### config.mk
export PLATFORM = asap7
export DESIGN_NAME = morse_symbol_sequencer
export DESIGN_NICKNAME = d
export VERILOG_FILES = /design/src/rtl/morse_symbol_sequencer_pkg.sv /design/src/rtl/morse_symbol_sequencer_timer.sv /design/src/rtl/morse_symbol_sequencer.sv
export SDC_FILE = /design/constraint.sdc
export NUM_CORES = 1
export LEC_CHECK = 0
export BUFFER_PORTS_ARGS = -buffer_cell BUFx2_ASAP7_75t_R
export CAP_MARGIN = 20
export CORE_UTILIZATION = 45
export CORNER = BC
export DETAILED_ROUTE_END_ITERATION = 10
export HOLD_SLACK_MARGIN = 6.0
export MAX_ROUTING_LAYER = M5
export SYNTH_ARGS = -nofsm -noshare
export SYNTH_HDL_FRONTEND = slang
export SYNTH_SLANG_ARGS = --single-unit
### constraint.sdc
# times in ps, capacitances in fF
create_clock -name clk -period 780 [get_ports clk]
set_input_delay 78 -clock clk [delete_from_list [all_inputs] [get_ports clk]]
set_output_delay 78 -clock clk [all_outputs]
set_load 0.5 [all_outputs]
### src/rtl/morse_symbol_sequencer_pkg.sv
// Shared Morse timing constants and sequencer state encoding.
package morse_defs;

  localparam int unsigned DOT_U        = 1;
  localparam int unsigned DASH_U       = 3;
  localparam int unsigned ELEM_GAP_U   = 1;
  localparam int unsigned LETTER_GAP_U = 3;
  localparam int unsigned WORD_GAP_U   = 7;
  localparam int unsigned MAX_ELEM     = 5;

  typedef enum logic [1:0] {
    IDLE     = 2'd0,
    MARCA    = 2'd1,
    ESP_ELEM = 2'd2,
    ESP_FIN  = 2'd3
  } state_t;

  // Value of the per-state unit counter on the tick that ends a duration of u units.
  function automatic logic [2:0] last_unit_of(input int unsigned u);
    return 3'(u - 1);
  endfunction

endpackage

### src/rtl/morse_symbol_sequencer_timer.sv
// Morse unit timer: free-running modulo-UNIDAD counter that pulses tick on its last count.
module morse_unit_timer #(
  parameter logic [27:0] UNIDAD = 28'd12_500_000
) (
  input  logic clk,
  input  logic clr,
  input  logic en,
  output logic tick
);

  logic [27:0] cnt;

  // Gate with en so that UNIDAD=1 does not report a tick while idle.
  assign tick = en && (cnt == UNIDAD - 28'd1);

  // Count while enabled, wrap to zero on the tick so cnt never exceeds UNIDAD-1.
  always_ff @(posedge clk) begin
    if (clr) begin
      cnt <= '0;
    end else if (en) begin
      cnt <= tick ? '0 : cnt + 28'd1;
    end
  end

endmodule

### src/rtl/morse_symbol_sequencer.sv
// Morse letter sequencer: plays up to five dots/dashes as a keyed tone followed by a letter or word gap.
module morse_symbol_sequencer
  import morse_defs::*;
#(
  parameter logic [27:0] UNIDAD = 28'd12_500_000
) (
  input  logic       clk,
  input  logic       reset,
  input  logic [4:0] simbolo,
  input  logic [2:0] longitud,
  input  logic       palabra,
  input  logic       valido,
  output logic       listo,
  output logic       tono_en,
  output logic       fin_letra
);

  state_t     state;
  state_t     state_next;
  logic       tick;
  logic       accept;
  logic [2:0] units;
  logic [2:0] limit;
  logic [2:0] idx;
  logic [2:0] eff_len;
  logic [4:0] sym_q;
  logic       pal_q;

  // listo is the registered image of IDLE, so it also blocks the cycle right after reset release.
  assign accept  = listo && valido;
  assign eff_len = (longitud > 3'(MAX_ELEM)) ? 3'(MAX_ELEM) : longitud;

  morse_unit_timer #(.UNIDAD(UNIDAD)) u_timer (
    .clk  (clk),
    .clr  (reset || (state == IDLE)),
    .en   (state != IDLE),
    .tick (tick)
  );

  // State register.
  always_ff @(posedge clk) begin
    if (reset) state <= IDLE;
    else       state <= state_next;
  end

  // Next state: each timed state leaves on the tick that completes its last unit.
  always_comb begin
    state_next = state;
    limit      = '0;
    case (state)
      IDLE: begin
        if (accept) state_next = (longitud == 3'd0) ? ESP_FIN : MARCA;
      end
      MARCA: begin
        limit = sym_q[idx] ? last_unit_of(DASH_U) : last_unit_of(DOT_U);
        if (tick && units == limit) state_next = (idx == 3'd0) ? ESP_FIN : ESP_ELEM;
      end
      ESP_ELEM: begin
        limit = last_unit_of(ELEM_GAP_U);
        if (tick && units == limit) state_next = MARCA;
      end
      ESP_FIN: begin
        limit = pal_q ? last_unit_of(WORD_GAP_U) : last_unit_of(LETTER_GAP_U);
        if (tick && units == limit) state_next = IDLE;
      end
      default: state_next = IDLE;
    endcase
  end

  // Units elapsed within the current state; cleared on every state change.
  always_ff @(posedge clk) begin
    if (reset || state == IDLE || state_next != state) units <= '0;
    else if (tick)                                      units <= units + 3'd1;
  end

  // Latch the letter on acceptance and step the element index after each mark.
  always_ff @(posedge clk) begin
    if (accept) begin
      sym_q <= simbolo;
      pal_q <= palabra;
      idx   <= eff_len - 3'd1;
    end else if (state == MARCA && state_next == ESP_ELEM) begin
      idx   <= idx - 3'd1;
    end
  end

  // Registered outputs derived from the upcoming state.
  always_ff @(posedge clk) begin
    if (reset) begin
      listo     <= 1'b0;
      tono_en   <= 1'b0;
      fin_letra <= 1'b0;
    end else begin
      listo     <= (state_next == IDLE);
      tono_en   <= (state_next == MARCA);
      fin_letra <= (state == ESP_FIN) && (state_next == IDLE);
    end
  end

endmodule

==> results of run 1 <==
[final cells by class]
| class | instances | area share (%) |
|---|---|---|
| clock buffer | 7 | 1.563 |
| inverter | 12 | 1.481 |
| clock inverter | 1 | 0.2057 |
| multi-input combinational | 178 | 51.75 |
| sequential | 45 | 37.02 |
| tap | 62 | 5.101 |
| timing repair buffer | 14 | 2.879 |
[critical path, stage by stage (launching register included)]
cell	delay, ps
DFFHQNx1	55
OR5x1	44
OR5x1	59
OR3x1	35
OR4x1	38
OR3x1	25
XOR2x2	25
AND2x4	13
[through the flow]
stage / instances / power [uW] / worst slack [ps] / hold slack [ps]
floorplan: 240 / 137.1 / 499.8 / 41.83
global placement: 311 / 141.9 / 480.6 / 43.99
detailed placement: 311 / 141.9 / 477.5 / 43.35
CTS: 319 / 182.3 / 477.1 / 44.48
global route: 319 / 186.6 / 468.1 / 44.80
finish: 319 / 181.1 / 475.6 / 44.38
[metal layers]
metal | up-vias | wire, um | share of wire (%)
M7 | - | 0 | 0
M6 | 0 | 0 | 0
M5 | 0 | 11 | 2.2
M4 | 15 | 25 | 5.1
M3 | 71 | 215 | 44
M2 | 1125 | 239 | 49
M1 | 872 | - | -
[power breakdown]
part,switching [uW],internal [uW]
clock,28.5,14.2
sequential,6.71,96.0
combinational,16.3,19.4
[placed cells by master (no fill, tap or decap)]
cell type,instances
OAI21x1,10
OA21x2,4
AND2x2,18
AOI21x1,2
AO32x1,1
AOI211x1,1
NOR3x1,3
OR5x1,5
INVx3,1
AO22x1,1
OR3x1,28
OR2x2,7
XOR2x2,13
OA211x2,5
DFFHQNx1,45
AND3x1,20
BUFx4f,1
AND2x4,1
AO211x2,1
OAI22x1,1
XNOR2x2,4
AND4x1,6
OR4x1,7
INVx1,12
NAND2x1,19
AO21x1,9
BUFx2,20
NOR2x1,12
[how the worst max path moves through the flow]
stage | from | end | slack (ps) | cells after the start
2_1_floorplan | u_timer.cnt[0]$_SDFFE_PP0P_ | u_timer.cnt[27]$_SDFFE_PP0P_ | 500 | 8
3_3_place_gp | u_timer.cnt[0]$_SDFFE_PP0P_ | u_timer.cnt[27]$_SDFFE_PP0P_ | 481 | 7
3_5_place_dp | u_timer.cnt[0]$_SDFFE_PP0P_ | u_timer.cnt[27]$_SDFFE_PP0P_ | 478 | 7
4_1_cts | u_timer.cnt[0]$_SDFFE_PP0P_ | u_timer.cnt[27]$_SDFFE_PP0P_ | 477 | 7
5_1_grt | u_timer.cnt[0]$_SDFFE_PP0P_ | u_timer.cnt[27]$_SDFFE_PP0P_ | 468 | 7
6_report | u_timer.cnt[0]$_SDFFE_PP0P_ | u_timer.cnt[27]$_SDFFE_PP0P_ | 476 | 7
[synthesized netlist by cell type, types with 2 or more instances]
cell	n	area, sq um
OR4x1	7	0.7144
OA21x2	4	0.4082
XOR2x2	13	2.085
NOR2x1	12	1.050
OAI21x1	10	1.166
INVx1	12	0.5249
AO21x1	9	0.7873
NOR3x1	3	0.4811
AND4x1	6	0.6124
AND2x2	18	1.575
NAND2x1	19	1.662
AOI21x1	2	0.2333
OR3x1	28	2.449
OA211x2	5	0.5832
BUFx2	4	0.2916
XNOR2x2	4	0.6415
AND3x1	20	1.750
OR5x1	5	0.5832
DFFHQNx1	45	13.12
OR2x2	7	0.6124
[state kept, by name (all words and copies together), names as in the netlist]
register	count
pal_q	1
units	3
tono_en	1
fin_letra	1
state	2
listo	1
u_timer.cnt	28
idx	3
sym_q	5
[cells by family (layout without fill, tap and decap cells)]
family	after synthesis	after routing
buffers and inverters	17	34
flip-flops	45	45
AND/OR/NAND/NOR	126	126
XOR/XNOR	17	17
AO/OA/AOI/OAI	35	35
==> results_dict.tcl, run 1 <==
set metrics [dict create \
    worstHoldPathCells 1 \
    slew_headroom_pct 76.21 \
    clockRootBuffer "BUFx2" \
    numCtsBuffers 5 \
    synthToLayoutAreaGrowth_pct 9.307 \
    viasPerCell 6.530 \
    track_usage_pct 7.391 \
    cts_max_level 2 \
    start_util_pct 45.99 \
    die-area_sq_um 110.0 \
    m2_usage_pct 13.89 \
    power_leakage_uw 0.02090 \
    grt_use_m3_pct 10.42 \
    port_buffers 14 \
    min_period_over_period_pct 39.02 \
    clk_pin_slew_ps 30 \
    wire_per_inst_um 1.542 \
    synth_area_per_cell_sq_um 0.1351 \
    die_h_um 10.49 \
    drtIter0Drc 52 \
    grt_max_degree 16 \
    synthesis.nets 252 \
    drt_wl_total_um 492 \
    yosys.area_share.adder_pct 0 \
    grt_pass1_wl_um 815 \
    grt_overflow 0 \
    cts_buffer_depth 2 \
    seq_area_frac_synth_pct 40.47 \
    r2r_slack_ps 476 \
    timing.rr.end "u_timer.cnt[27]$_SDFFE_PP0P_" \
    peakVddDrop_mv 0.9734 \
    clock_latency_ps 40 \
    max_cap_violations 0 \
    holdPathEnd "u_timer.cnt[25]$_SDFFE_PP0P_" \
    pwr_density_cell_mw_per_mm2 5109 \
    globalplace.congestion 0.5602 \
    reg2reg_from "u_timer.cnt[0]$_SDFFE_PP0P_" \
    insertedDiodeCount 0 \
    start_kind "register" \
    postPlaceCellArea_sq_um 34.82 \
    nets 268 \
    synth-simple-area-share_pct 35.88 \
    cp.required_ps 813 \
    drcViolationCount 0 \
    final_max_slew_viol_count 0 \
    setup_viol 0 \
    cts_hold_buf 0 \
    crit_path_end_kind "register" \
    syn_inst 240 \
    synthXorXnorAreaFrac_pct 8.408 \
    synth.distinct_cells 27 \
    die_width_um 10.49 \
    crit_fanout 10 \
    tns_ps 0 \
    grtUsagem4_pct 2.057 \
    worstPathArrival_ps 337 \
    vias 2083 \
    postCtsSetupBuffers 0 \
    cts.sinks 45 \
    drive_above_1_share_pct 29.18 \
    dp_hpwl_um 350.8 \
    outcome "finished clean" \
    rsz0062_at_grt "false" \
    firstDrtPassIters 4 \
    busiest_layer "M2" \
    finalHoldViolations 0 \
    ys_seq_elements 45 \
    cts_tree "built" \
    seq_area_sq_um 13.12 \
    holdCritStartpoint "u_timer.cnt[25]$_SDFFE_PP0P_" \
    grt_pass1_vias 1892 \
    stdcell_area_sq_um 35.44 \
    fin_crit_ps 304.4 \
    num_io_pins 15 \
    synth_flop_cell "DFFHQNx1" \
    critPathKind "reg2reg" \
    drt.antenna.violating_nets 0 \
    synth_comb_area_leader "simple AND/OR/NAND/NOR gates" \
    multiInputGateArea_sq_um 18.34 \
    skew_ps 3.843 \
    postSynth.asyncResetShare_pct 0 \
    core_area_sq_um 70.51 \
    ys_warn_count 1 \
    final_util_pct 50.27 \
    ctsResizeCount 0 \
    worstMarginPinSlew_ps 76.14 \
    r2r_cells 7 \
    fillers 379 \
    min_path_type "reg2reg" \
    synth_compound_area_share_pct 12.28 \
    syn_area_sq_um 32.43 \
    fmaxAchievable_ghz 3.285 \
    fp-row-count 31 \
]
No activity file was read; power rests on OpenSTA's default activity.
==> inputs of run 2 (changes only) <==
ABC_AREA = 1   (was unset)
clock period = 300 ps   (was 780 ps; I/O delays follow)
==> run 2 against run 1 <==
Net effect:
- final cell count increased by 42%
- largest power group unchanged
- largest cell class unchanged
- clock-buffer cell count is 1 lower
- clock skew increased by 0.94 ps
- global-route usage rose by 1.1 points
- first-iteration DRC count up 62%
- synthesized cell count up 48%
- worst setup slack worse by 430 ps
==> results_dict.tcl, run 2 <==
set metrics [dict create \
    num_io_pins 15 \
    drt_wl_total_um 699 \
    synthToLayoutAreaGrowth_pct 9.202 \
    outcome "finished clean" \
    largestRegisters "u_timer.cnt x28, sym_q x5" \
    largest_register_ffs 28 \
    internal_power_uw 379.0 \
    synth_flop_cell "DFFHQNx1" \
    ys_warn_count 1 \
    p_clk_share_pct 21.9 \
    postSynth.asyncResetShare_pct 0 \
    insertedDiodeCount 0 \
    core_area_sq_um 91.85 \
    crit_path_end "idx[0]$_DFFE_PP_" \
    fin_crit_ps 256.3 \
    port_buffers 14 \
    firstDrtPassIters 3 \
    seq_area_frac_synth_pct 30.67 \
    cts.sinks 45 \
    ctsResizeCount 0 \
    synth_area_leader_cell "DFFHQNx1" \
    min_period_over_period_pct 85.44 \
    numCtsBuffers 5 \
    pwr_density_cell_mw_per_mm2 12580 \
    clockRootBuffer "BUFx2" \
    slew_headroom_pct 76.13 \
    final_cell_mix "INVx1 (56), NAND2x1 (50), DFFHQNx1 (45)" \
    drtIter0Drc 84 \
    cts_max_level 2 \
    pwr-share-comb_pct 30.0 \
    finalHoldViolations 0 \
    drt.antenna.violating_nets 0 \
    fin_hold_ws_ps 10.27 \
    reg2reg_from "state[0]$_SDFF_PP0_" \
    clock_latency_ps 43 \
    start_util_pct 46.57 \
    nets 393 \
    grt_pass1_wl_um 1158 \
    largest_register "u_timer.cnt" \
    grt_pass1_vias 2545 \
    worstPathArrival_ps 289 \
    final_max_slew_viol_count 0 \
    switchingPower_uw 208.4 \
    max_cap_violations 0 \
    globalplace.congestion 0.5429 \
    final_util_pct 50.86 \
    crit_path_end_kind "register" \
    fmaxAchievable_ghz 3.901 \
    synth.distinct_cells 35 \
    wl_m4_um 27 \
    cts_buffer_depth 2 \
    power_leakage_uw 0.02706 \
    wl_m2_um 299 \
    grt_overflow 0 \
    r2r_slack_ps 44 \
    clk_pin_slew_ps 33 \
    instances_no_fill 452 \
    dpl.cell_count 436 \
    tns_ps 0 \
    die_width_um 11.75 \
    drive_above_1_share_pct 24.35 \
    m3WireLength_um 357 \
    die-area_sq_um 138.0 \
    cts_tree "built" \
    min_path_type "in2reg" \
    track_usage_pct 8.469 \
    dp_slack_ps 46.59 \
    worstMarginPinSlew_ps 76.38 \
    setup_ws_ps 43.68 \
    syn_area_sq_um 42.78 \
    peakVddDrop_mv 3.916 \
    cts_hold_buf 3 \
    postCtsSetupBuffers 0 \
    p_sw_share_pct 35.48 \
    dp_hpwl_um 564.3 \
    grt_max_degree 15 \
    synthesis.nets 368 \
    syn_inst 356 \
    synth_area_per_cell_sq_um 0.1202 \
    viasPerCell 5.942 \
    critPathLaunch "state[0]$_SDFF_PP0_" \
    r2r_cells 12 \
    drcViolationCount 0 \
    setup_viol 0 \
    timing.rr.end "idx[0]$_DFFE_PP_" \
    ys_seq_elements 45 \
    synth_area_leaders "DFFHQNx1 (31%), NAND2x1 (10%), NOR2x1 (9.0%)" \
    wire_per_inst_um 1.546 \
    cp.required_ps 333 \
    crit_fanout 10 \
    rsz0062_at_grt "false" \
    final_common_cell "INVx1" \
    start_kind "register" \
    fp-row-count 35 \
    die_h_um 11.75 \
    fillers 495 \
    yosys-top-cells-count "INVx1 (56), NAND2x1 (50), DFFHQNx1 (45), NOR2x1 (44), AND3x1 (26)" \
    synth_most_common_cell "INVx1" \
    critPathKind "reg2reg" \
    synth_top_cell_area_share_pct 30.67 \
    seqPwrFrac_pct 48.1 \
    skew_ps 4.786 \
    vias 2686 \
]
-- run 2: power by group through the flow --
stage                     clock network, uW  logic, uW  registers, uW
after floorplan                           0        170            279
after global placement                    0        175            291
after detailed placement                  0        175            292
after CTS                               131        176            283
after global routing                    137        186            285
final                                   129        176            283
-- run 2: cell type report --
type | count | area [sq um] | share of cell area [%]
multi-input cells | 243 | 26.23 | 56.15
flip-flops and latches | 45 | 13.12 | 28.09
inverters | 63 | 2.887 | 6.180
well taps | 70 | 2.041 | 4.370
repair buffers | 23 | 1.691 | 3.620
clock buffers | 6 | 0.5978 | 1.280
clock inverters | 2 | 0.1458 | 0.3121
-- run 2: metal layers --
layer / global-route usage (%) / share of wire [%]
M2: 15.20 / 43
M3: 13.43 / 51
M4: 1.520 / 3.9
M5: 1.301 / 2.1
M6: - / 0
M7: - / 0
-- run 2: worst min path at each step --
stage	to	cells after the start	start	slack, ps
after CTS	sym_q[3]$_DFFE_PP_	3	simbolo[3]	7
after global routing	sym_q[4]$_DFFE_PP_	3	simbolo[4]	8
after detailed placement	u_timer.cnt[17]$_SDFFE_PP0P_	1	u_timer.cnt[17]$_SDFFE_PP0P_	37
after floorplan	state[0]$_SDFF_PP0_	1	reset	28
after global placement	u_timer.cnt[17]$_SDFFE_PP0P_	1	u_timer.cnt[17]$_SDFFE_PP0P_	37
final	pal_q$_DFFE_PP_	3	palabra	10
-- run 2: cells by family (layout without fill, tap and decap cells) --
group | after synthesis | in the layout | synth area share (%)
xor gates and xnor gates | 7 | 7 | 2.624
AOI/OAI and AO/OA | 52 | 52 | 13.22
and+or+nand+nor | 184 | 184 | 45.47
buffers and inverters | 68 | 94 | 8.010
DFF | 45 | 45 | 30.67
-- run 2: critical path: stages (launching register included) --
cell and delay [ps]:
DFFHQNx1 61, NAND2x2 25, NAND2x1 15, NOR2x1 16, NAND3x1 18, NOR3x1 18
AOI21x1 16, INVx1 9, NAND2x1 9, OAI21x1 14, OAI21x1 22, NAND2x1 11
NAND2x1 9
-- run 2: metrics by stage --
step	power, uW	area (sq um)
final	587.4	46.71
after detailed placement	466.5	45.39
after global placement	466.0	45.39
after global routing	607.9	46.71
after floorplan	449.2	42.78
after CTS	589.8	46.35
==> inputs of run 3 (changes only) <==
ABC_AREA = unset   (was 1)
==> run 3 against run 2 <==
Net effect:
- via count decreased by 21%
- clock-buffer cell count increased by 1
- worst setup slack lost 12 ps
- sequential share of layout area is 8.3 points higher
- critical path type unchanged
- critical endpoint is now u_timer.cnt[27]$_SDFFE_PP0P_
==> results_dict.tcl, run 3 (synthesis results as in run 1) <==
set metrics [dict create \
    holdCritStartpoint "simbolo[1]" \
    largest_register "u_timer.cnt" \
    largestRegisters "u_timer.cnt x28, sym_q x5" \
    r2r_slack_ps 32 \
    crit_path_top_delay_cell "DFFHQNx1" \
    worstPathArrival_ps 302 \
    grt_pass1_wl_um 870 \
    cts.sinks 45 \
    start_kind "register" \
    seqPwrFrac_pct 57.1 \
    busiest_layer "M2" \
    pwr_density_cell_mw_per_mm2 12970 \
    slew_headroom_pct 76.31 \
    final_cell_mix "DFFHQNx1 (45), OR3x1 (28), BUFx2 (27)" \
    grtUsagem4_pct 1.910 \
    worstMarginPinSlew_ps 75.81 \
    fin_crit_ps 268.3 \
    path_cells "OR5x1 > OR5x1 > OR3x1 > OR4x1 > OR3x1 > XOR2x2 > AND2x4" \
    r2r_cells 7 \
    slowest_delay_ps 54 \
    holdPathEnd "sym_q[1]$_DFFE_PP_" \
    fillers 379 \
    grt_overflow 0 \
    drtIter0Drc 51 \
    track_usage_pct 7.802 \
    dp_hpwl_um 364.8 \
    timing.rr.end "u_timer.cnt[27]$_SDFFE_PP0P_" \
    largest_register_ffs 28 \
    die_width_um 10.49 \
    firstDrtPassIters 2 \
    cp.required_ps 333 \
    worstHoldPathCells 3 \
    crit_family "simple AND/OR/NAND/NOR gates" \
    p_clk_share_pct 22.6 \
    clock_latency_ps 40 \
    reg2reg_from "u_timer.cnt[0]$_SDFFE_PP0P_" \
    numCtsBuffers 5 \
    min_period_over_period_pct 89.43 \
    clockRootBuffer "BUFx2" \
    die_h_um 10.49 \
    wire_per_inst_um 1.547 \
    viasPerCell 6.520 \
    final_util_pct 51.14 \
    cts_tree "built" \
    rsz0062_at_grt "false" \
    drt.antenna.violating_nets 0 \
    peakVddDrop_mv 2.296 \
    grt_max_degree 16 \
    drive_above_1_share_pct 31.32 \
    m2_usage_pct 14.74 \
    crit_fanout 6 \
    grt_pass1_vias 1998 \
    setup_viol 0 \
    fp-row-count 31 \
    nets 277 \
    power_leakage_uw 0.02147 \
    num_io_pins 15 \
    tns_ps 0 \
    start_util_pct 45.99 \
    die-area_sq_um 110.0 \
    critPathKind "reg2reg" \
    core_area_sq_um 70.51 \
    grt_use_m3_pct 10.78 \
    postCtsSetupBuffers 0 \
    pwr-share-comb_pct 20.3 \
    drt_wl_total_um 506 \
    globalplace.congestion 0.5460 \
    min_path_type "in2reg" \
    final_max_slew_viol_count 0 \
    fmaxAchievable_ghz 3.727 \
    skew_ps 3.726 \
    fin_hold_ws_ps 11.34 \
    finalHoldViolations 0 \
    synthToLayoutAreaGrowth_pct 11.20 \
    crit_path_end_kind "register" \
    drcViolationCount 0 \
    port_buffers 14 \
    cts_buffer_depth 2 \
    outcome "finished clean" \
    insertedDiodeCount 0 \
    max_cap_violations 0 \
    cts_max_level 2 \
    final_common_cell "DFFHQNx1" \
    p_sw_share_pct 28.08 \
    vias 2132 \
    clk_pin_slew_ps 29 \
    crit_buf_inv 0 \
    internal_power_uw 336.4 \
    switchingPower_uw 131.3 \
]
run 3: cell count changes in the layout (fill, tap and decap cells not counted), sizes merged, moves of 6 or more:
cell,delta
INV,-53
OR3,+28
NAND3,-12
AND3,-8
XOR2,+9
OR4,+6
OR2,+6
AOI21,-12
NAND2,-37
NOR2,-43
AO21,-6
run 3: layout make-up:
type | instances | area [sq um] | area share (%)
Clock buffer | 7 | 0.5540 | 1.537
Inverter | 12 | 0.5249 | 1.456
Multi-Input combinational cell | 178 | 18.34 | 50.87
Sequential cell | 45 | 13.12 | 36.39
Tap cell | 62 | 1.808 | 5.014
Timing Repair Buffer | 23 | 1.706 | 4.731
run 3: worst max path at each step:
| stage | from | endpoint | depth (start not counted) | slack [ps] |
|---|---|---|---|---|
| after floorplan | u_timer.cnt[0]$_SDFFE_PP0P_ | u_timer.cnt[27]$_SDFFE_PP0P_ | 8 | 20 |
| after CTS | u_timer.cnt[0]$_SDFFE_PP0P_ | u_timer.cnt[27]$_SDFFE_PP0P_ | 7 | 31 |
| final | u_timer.cnt[0]$_SDFFE_PP0P_ | u_timer.cnt[27]$_SDFFE_PP0P_ | 7 | 32 |
| after global placement | u_timer.cnt[0]$_SDFFE_PP0P_ | u_timer.cnt[27]$_SDFFE_PP0P_ | 7 | 33 |
| after detailed placement | u_timer.cnt[0]$_SDFFE_PP0P_ | u_timer.cnt[27]$_SDFFE_PP0P_ | 7 | 29 |
| after global routing | u_timer.cnt[0]$_SDFFE_PP0P_ | u_timer.cnt[27]$_SDFFE_PP0P_ | 7 | 24 |
run 3: worst register-to-register path, delay by kind of cell, from the launching register on:
family / cells / stage delay, ps
and+or+nand+nor: 6 / 183
DFF: 1 / 54
xor gates and xnor gates: 1 / 25
run 3: per-stage QoR:
step	instance area (sq um)	setup slack, ps	total power (uW)	std cells
3_3_place_gp	34.99	33.04	369.0	313
4_1_cts	36.06	30.69	469.6	327
5_1_grt	36.06	24.04	481.6	327
2_1_floorplan	32.43	19.75	356.5	240
3_5_place_dp	34.99	29.03	369.0	313
6_report	36.06	31.72	467.8	327
run 3: power by group through the flow:
stage / logic [uW] / clock network, uW / registers, uW
2_1_floorplan: 82.5 / 0 / 274
3_3_place_gp: 92.5 / 0 / 276
3_5_place_dp: 92.8 / 0 / 276
4_1_cts: 95.0 / 107 / 267
5_1_grt: 100 / 112 / 269
6_report: 95.0 / 106 / 267
run 3: metal layers:
layer	routed length (um)	part of all wire, %
M2	239	47
M3	228	45
M4	24	4.7
M5	14	2.8
M6	0	0
M7	0	0
run 3: repair_timing:
action                    4_1_cts  5_1_grt
hold endpoints to repair        8        0
gates resized for setup         0        0
hold buffers                    7        0
